--- src/rtl/riscv_pkg.sv ---
// Shared RISC-V integer datapath constants and types for the register file slice.
package riscv_pkg;

    localparam int XLEN   = 32;
    localparam int NREGS  = 32;
    localparam int REG_AW = $clog2(NREGS);

    localparam logic [REG_AW-1:0] REG_ZERO = '0;

    typedef logic [REG_AW-1:0] reg_addr_t;
    typedef logic [XLEN-1:0]   xlen_t;

endpackage

--- src/rtl/regs_scoreboard.sv ---
// Per-register busy scoreboard: issue sets, completed writes clear, set wins on overlap.
module regs_scoreboard #(
    parameter int NREGS  = riscv_pkg::NREGS,
    parameter int AW     = $clog2(NREGS),
    parameter bit BYPASS = 1'b1
) (
    input  logic          clk,
    input  logic          rst_n,
    input  logic          set_valid,
    input  logic [AW-1:0] set_rd,
    input  logic          clr_a_valid,
    input  logic [AW-1:0] clr_a_rd,
    input  logic          clr_b_valid,
    input  logic [AW-1:0] clr_b_rd,
    input  logic [AW-1:0] rs1,
    input  logic [AW-1:0] rs2,
    output logic          rs1_busy,
    output logic          rs2_busy
);

    logic [NREGS-1:0] r_busy;
    logic [NREGS-1:0] w_busy_nxt;

    always_comb begin
        w_busy_nxt = r_busy;
        for (int i = 1; i < NREGS; i++) begin
            if (set_valid && set_rd == AW'(i))
                w_busy_nxt[i] = 1'b1;
            else if ((clr_a_valid && clr_a_rd == AW'(i)) ||
                     (clr_b_valid && clr_b_rd == AW'(i)))
                w_busy_nxt[i] = 1'b0;
        end
        w_busy_nxt[0] = 1'b0;
    end

    always_ff @(posedge clk or negedge rst_n) begin
        if (!rst_n)
            r_busy <= '0;
        else
            r_busy <= w_busy_nxt;
    end

    // A write completing this cycle hides the stale busy bit, unless a new producer claims it.
    function automatic logic f_busy(input logic [AW-1:0] a);
        logic v;
        v = r_busy[a];
        if (BYPASS &&
            ((clr_a_valid && clr_a_rd == a) || (clr_b_valid && clr_b_rd == a)) &&
            !(set_valid && set_rd == a))
            v = 1'b0;
        if (!rst_n || a == '0)
            v = 1'b0;
        return v;
    endfunction

    always_comb rs1_busy = f_busy(rs1);
    always_comb rs2_busy = f_busy(rs2);

endmodule

--- src/rtl/regs_file_bypass_sb.sv ---
// Two-write-port integer register file with optional write-to-read bypass and busy scoreboard.
module regs_file_bypass_sb #(
    parameter int XLEN   = riscv_pkg::XLEN,
    parameter int NREGS  = riscv_pkg::NREGS,
    parameter int AW     = $clog2(NREGS),
    parameter bit BYPASS = 1'b1
) (
    input  logic            clk,
    input  logic            rst_n,
    input  logic [AW-1:0]   rs1,
    input  logic [AW-1:0]   rs2,
    output logic [XLEN-1:0] r_data1,
    output logic [XLEN-1:0] r_data2,
    output logic            rs1_busy,
    output logic            rs2_busy,
    input  logic            iss_valid,
    input  logic [AW-1:0]   iss_rd,
    input  logic            wa_valid,
    input  logic [AW-1:0]   wa_rd,
    input  logic [XLEN-1:0] wa_data,
    input  logic            wb_valid,
    input  logic [AW-1:0]   wb_rd,
    input  logic [XLEN-1:0] wb_data,
    output logic            wb_ready
);

    logic [NREGS-1:0][XLEN-1:0] r_mem;
    logic                       w_wa_we;
    logic                       w_wb_xfer;
    logic                       w_wb_we;

    assign w_wa_we   = wa_valid && (wa_rd != '0);
    // Port A wins a same-rd collision; port B holds its request until the next free cycle.
    assign wb_ready  = !(w_wa_we && (wa_rd == wb_rd));
    assign w_wb_xfer = wb_valid && wb_ready;
    assign w_wb_we   = w_wb_xfer && (wb_rd != '0);

    // Entry 0 is never written, so it reads back as zero even without the address check.
    always_ff @(posedge clk or negedge rst_n) begin
        if (!rst_n) begin
            r_mem <= '0;
        end else begin
            if (w_wa_we)
                r_mem[wa_rd] <= wa_data;
            if (w_wb_we)
                r_mem[wb_rd] <= wb_data;
        end
    end

    function automatic logic [XLEN-1:0] f_read(input logic [AW-1:0] a);
        logic [XLEN-1:0] v;
        v = r_mem[a];
        if (BYPASS) begin
            if (w_wa_we && wa_rd == a)
                v = wa_data;
            else if (w_wb_we && wb_rd == a)
                v = wb_data;
        end
        if (!rst_n || a == '0)
            v = '0;
        return v;
    endfunction

    always_comb r_data1 = f_read(rs1);
    always_comb r_data2 = f_read(rs2);

    regs_scoreboard #(
        .NREGS  (NREGS),
        .AW     (AW),
        .BYPASS (BYPASS)
    ) u_sb (
        .clk         (clk),
        .rst_n       (rst_n),
        .set_valid   (iss_valid),
        .set_rd      (iss_rd),
        .clr_a_valid (w_wa_we),
        .clr_a_rd    (wa_rd),
        .clr_b_valid (w_wb_we),
        .clr_b_rd    (wb_rd),
        .rs1         (rs1),
        .rs2         (rs2),
        .rs1_busy    (rs1_busy),
        .rs2_busy    (rs2_busy)
    );

endmodule

--- config.mk ---
export PLATFORM = ihp-sg13g2
export DESIGN_NAME = regs_file_bypass_sb
export DESIGN_NICKNAME = d
export VERILOG_FILES = /design/src/rtl/riscv_pkg.sv /design/src/rtl/regs_scoreboard.sv /design/src/rtl/regs_file_bypass_sb.sv
export SDC_FILE = /design/constraint.sdc
export NUM_CORES = 2
export LEC_CHECK = 0
export BUFFER_PORTS_ARGS = -buffer_cell sg13g2_buf_2
export CELL_PAD_IN_SITES_DETAIL_PLACEMENT = 1
export CELL_PAD_IN_SITES_GLOBAL_PLACEMENT = 1
export CORE_UTILIZATION = 42
export CTS_CLUSTER_SIZE = 4
export DETAILED_ROUTE_END_ITERATION = 8
export PLACE_DENSITY = 0.69
export REMOVE_ABC_BUFFERS = 1
export SLEW_MARGIN = 40
export SYNTH_ARGS = -nofsm -noshare
export SYNTH_HDL_FRONTEND = slang
export SYNTH_SLANG_ARGS = --single-unit
--- constraint.sdc ---
create_clock -name clk -period 2.38 [get_ports clk]
set_input_delay 0.595 -clock clk [delete_from_list [all_inputs] [get_ports clk]]
set_output_delay 0.595 -clock clk [all_outputs]
set_load 0.01 [all_outputs]
==> impl_metrics.toml <==
[outcome]
status = "complete, but fails checks"
violations = "fanout limit, setup timing"

[synthesis]
avgSynthCellArea_sq_um = 16.3
ys_warn_count = 1
synthCells = 7471
synth_ff_type = "dfrbpq_1"
synth_area_sq_um = 122000
seq_area_frac_synth = 0.411
ys_types = 37
ys_ff_latch = 1023

[setup_path]
crit_type = "input port to primary output"
endpoint_kind = "primary output"
cp_top_family = "buffers and inverters"
crit_cells = 14
arrival_ps = 2430
crit_path_max_incr_delay_ps = 420
cp_cell_sequence = "buf_16, buf_1, buf_8, nor2b_2, buf_1, buf_2, buf_4, a22oi_1, nand2b_1, nand4_1, nand4_1, o21ai_1, buf_2, buf_8"
setup.worst_path.start_class = "input port"
critPathRequiredTime_ps = 1780
path_buf_inv = 8
cp_slowest_cell = "o21ai_1"
ff2ff_path_depth = 3
path_max_fanout = 8

[timing]
relSlewSlack = 0.810
setup_slack_ps = -646
fanout_violations = 1
worst_slew_pin_slew_ps = 476
finalClockSkew_ps = 0
finalCritPeriodShare = 1.27
hold_viol_final = 0
finalMaxSlewViolations = 0
period_minus_slack_ps = 3030
final-setup-viol-count = 66
rsz0062_at_grt = "yes"
clock.fmax_mhz = 330
fin_worst_hold_slack_ps = 304

[floorplan]
chipWidth_um = 574
initial_core_util = 0.422
die_h_um = 574
tapCellCount = 0
die_area_sq_um = 329000
num_rows = 142
core-area_sq_um = 289000
ioPinCount = 161

[run]
max_cap_viol_count = 0

[clock_tree]
cts_buffers = 337
cts-root-buf = "buf_16"
clk_pin_slew_ps = 20
clk_path_buf_depth = 4
cts_tree = "done"
htree_levels = 6
clock-sinks = 1023
insertion_delay_ps = 440

[pwr]
power_density_nw_per_um2 = 468
leakagePower_nw = 8850
peakVddDrop_uv = 15500

[detailed_routing]
route.metal4.wl_um = 53500
routedWlPerCell_um = 52.6
wirelength_metal2_um = 212000
drt-initial-drc-count = 7992
metal3_length_um = 209000
viasPerCell = 7.97
first_pass_iters = 6
vias = 72481
drcViolationCount = 0
drtAntennaViolNets = 0
wirelength_um = 479000

[global_route]
grt_usage = 0.179
grt_max_degree = 17
antenna_found_initial = 3
grt_pass1_vias = 69524
grt_pass1_wl_um = 651000
grt.overflow.total = 0

[final_layout]
area_growth_pct = 27.6
antenna_cells = 0
drive_above_1_share = 0.183
nets = 9194
nFillCells = 18365
finalNonFillerCells = 9099

[min_path]
hold_path_class = "flop to flop"
hold_depth = 2

[place]
dp.cells = 8622
pre_cts_slack_ps = -879
port_buffers = 160
hpwl_um = 364000
place.gp.congestion = 0.591
-- synth_stat cells (29+ instances only) --
cell type / n / share of area
mux4_1: 337 / 0.11
nand2b_1: 77 / 0.0057
inv_1: 603 / 0.027
nand4_1: 29 / 0.0026
nor4_1: 43 / 0.0038
a221oi_1: 91 / 0.011
a21oi_1: 598 / 0.045
nor2_1: 361 / 0.022
dfrbpq_1: 1023 / 0.41
a22oi_1: 782 / 0.070
nor2b_1: 439 / 0.033
a21o_1: 31 / 0.0032
nor3_1: 81 / 0.0060
nand3_1: 45 / 0.0034
buf_8: 101 / 0.020
buf_16: 32 / 0.012
or2_1: 55 / 0.0041
buf_2: 240 / 0.018
buf_1: 497 / 0.030
nand2_1: 471 / 0.028
buf_4: 131 / 0.016
mux2_1: 223 / 0.033
o21ai_1: 1068 / 0.080
-- report_power, final --
group          internal (mW)  switching [mW]
registers               29.2            2.63
clock network           20.5            8.00
logic                   6.05            6.36
-- routing by layer --
layer,part of all wire,track usage,up-vias
Metal1,-,-,30971
Metal3,0.44,0.284,5370
Metal4,0.11,0.0309,226
Metal2,0.44,0.408,35914
Metal5,0.0077,0.00354,-
-- area by class of cell --
class / count / area (sq um) / area share
sequential: 1023 / 50100 / 0.322
multi-input combinational: 4844 / 57400 / 0.369
clock buffer: 337 / 15300 / 0.0983
clock inverter: 1 / 5.44 / 0.0000350
inverter: 603 / 3290 / 0.0212
timing repair buffer: 2291 / 29400 / 0.189
-- sequential cells by signal (all words and copies together) (netlist names) --
| register | cells |
|---|---|
| r_mem | 992 |
| u_sb.r_busy | 31 |
-- worst paths after layout --
path                                           start                    to  slack (ps)
worst max-delay path                          rs2[0]            r_data2[8]        -650
worst min-delay path             r_mem[87]$_DFF_PN0_   r_mem[87]$_DFF_PN0_         300
worst max register to register  r_mem[561]$_DFF_PN0_  r_mem[561]$_DFF_PN0_        1650
worst min register to register   r_mem[87]$_DFF_PN0_   r_mem[87]$_DFF_PN0_         300
max in group asynchronous                      rst_n  r_mem[582]$_DFF_PN0_          10
min in group asynchronous                      rst_n  r_mem[338]$_DFF_PN0_         600
-- cells in the final DEF (no fill, tap or decap), types with 18 or more instances in the layout --
cell      instances
a22oi_1         782
buf_16          455
a21o_1           24
mux2_1          212
nor3_2           28
nand3b_1         18
buf_2           522
dfrbpq_1       1023
nor4_1           22
nor2_1          352
a21oi_1         593
nand3_1          45
a221oi_1         91
mux4_1          337
nand2_1         455
buf_1          1097
inv_1           599
nor2b_1         432
nor4_2           23
buf_4           191
o21ai_1        1068
nor3_1           69
buf_8           363
or2_1            55
nand2b_1         74
nand4_1          29
-- stage by stage --
stage	cell area, sq um	util	power [mW]	setup TNS [ps]
2_1_floorplan	110000	-	37.2	-291170
3_3_place_gp	134000	0.465	42.4	-50910
3_5_place_dp	134000	0.465	42.9	-60600
4_1_cts	153000	0.531	71.7	-26430
5_1_grt	156000	0.538	74.3	-30400
6_report	156000	0.538	72.8	-25400
-- logic make-up after synthesis --
logic type | Yosys count | share of synthesized area
flops | 1023 | 0.411
buf+inv | 1604 | 0.122
compound gates | 2570 | 0.208
mux | 560 | 0.139
simple gates | 1682 | 0.117
xor+xnor | 32 | 0.00381
-- worst register-to-register path: stages, from the launching register on --
cell      delay, ps
dfrbpq_1        220
nor2b_1         170
a21oi_1          70
o21ai_1         130
-- repair_timing --
item,4_1_cts,5_1_grt
hold buffers,0,0
pin swaps,148,139
gates resized for setup,386,201
setup buffers,102,82
endpoints found under the setup margin,66,66
Power figures use the tool's default switching activity.
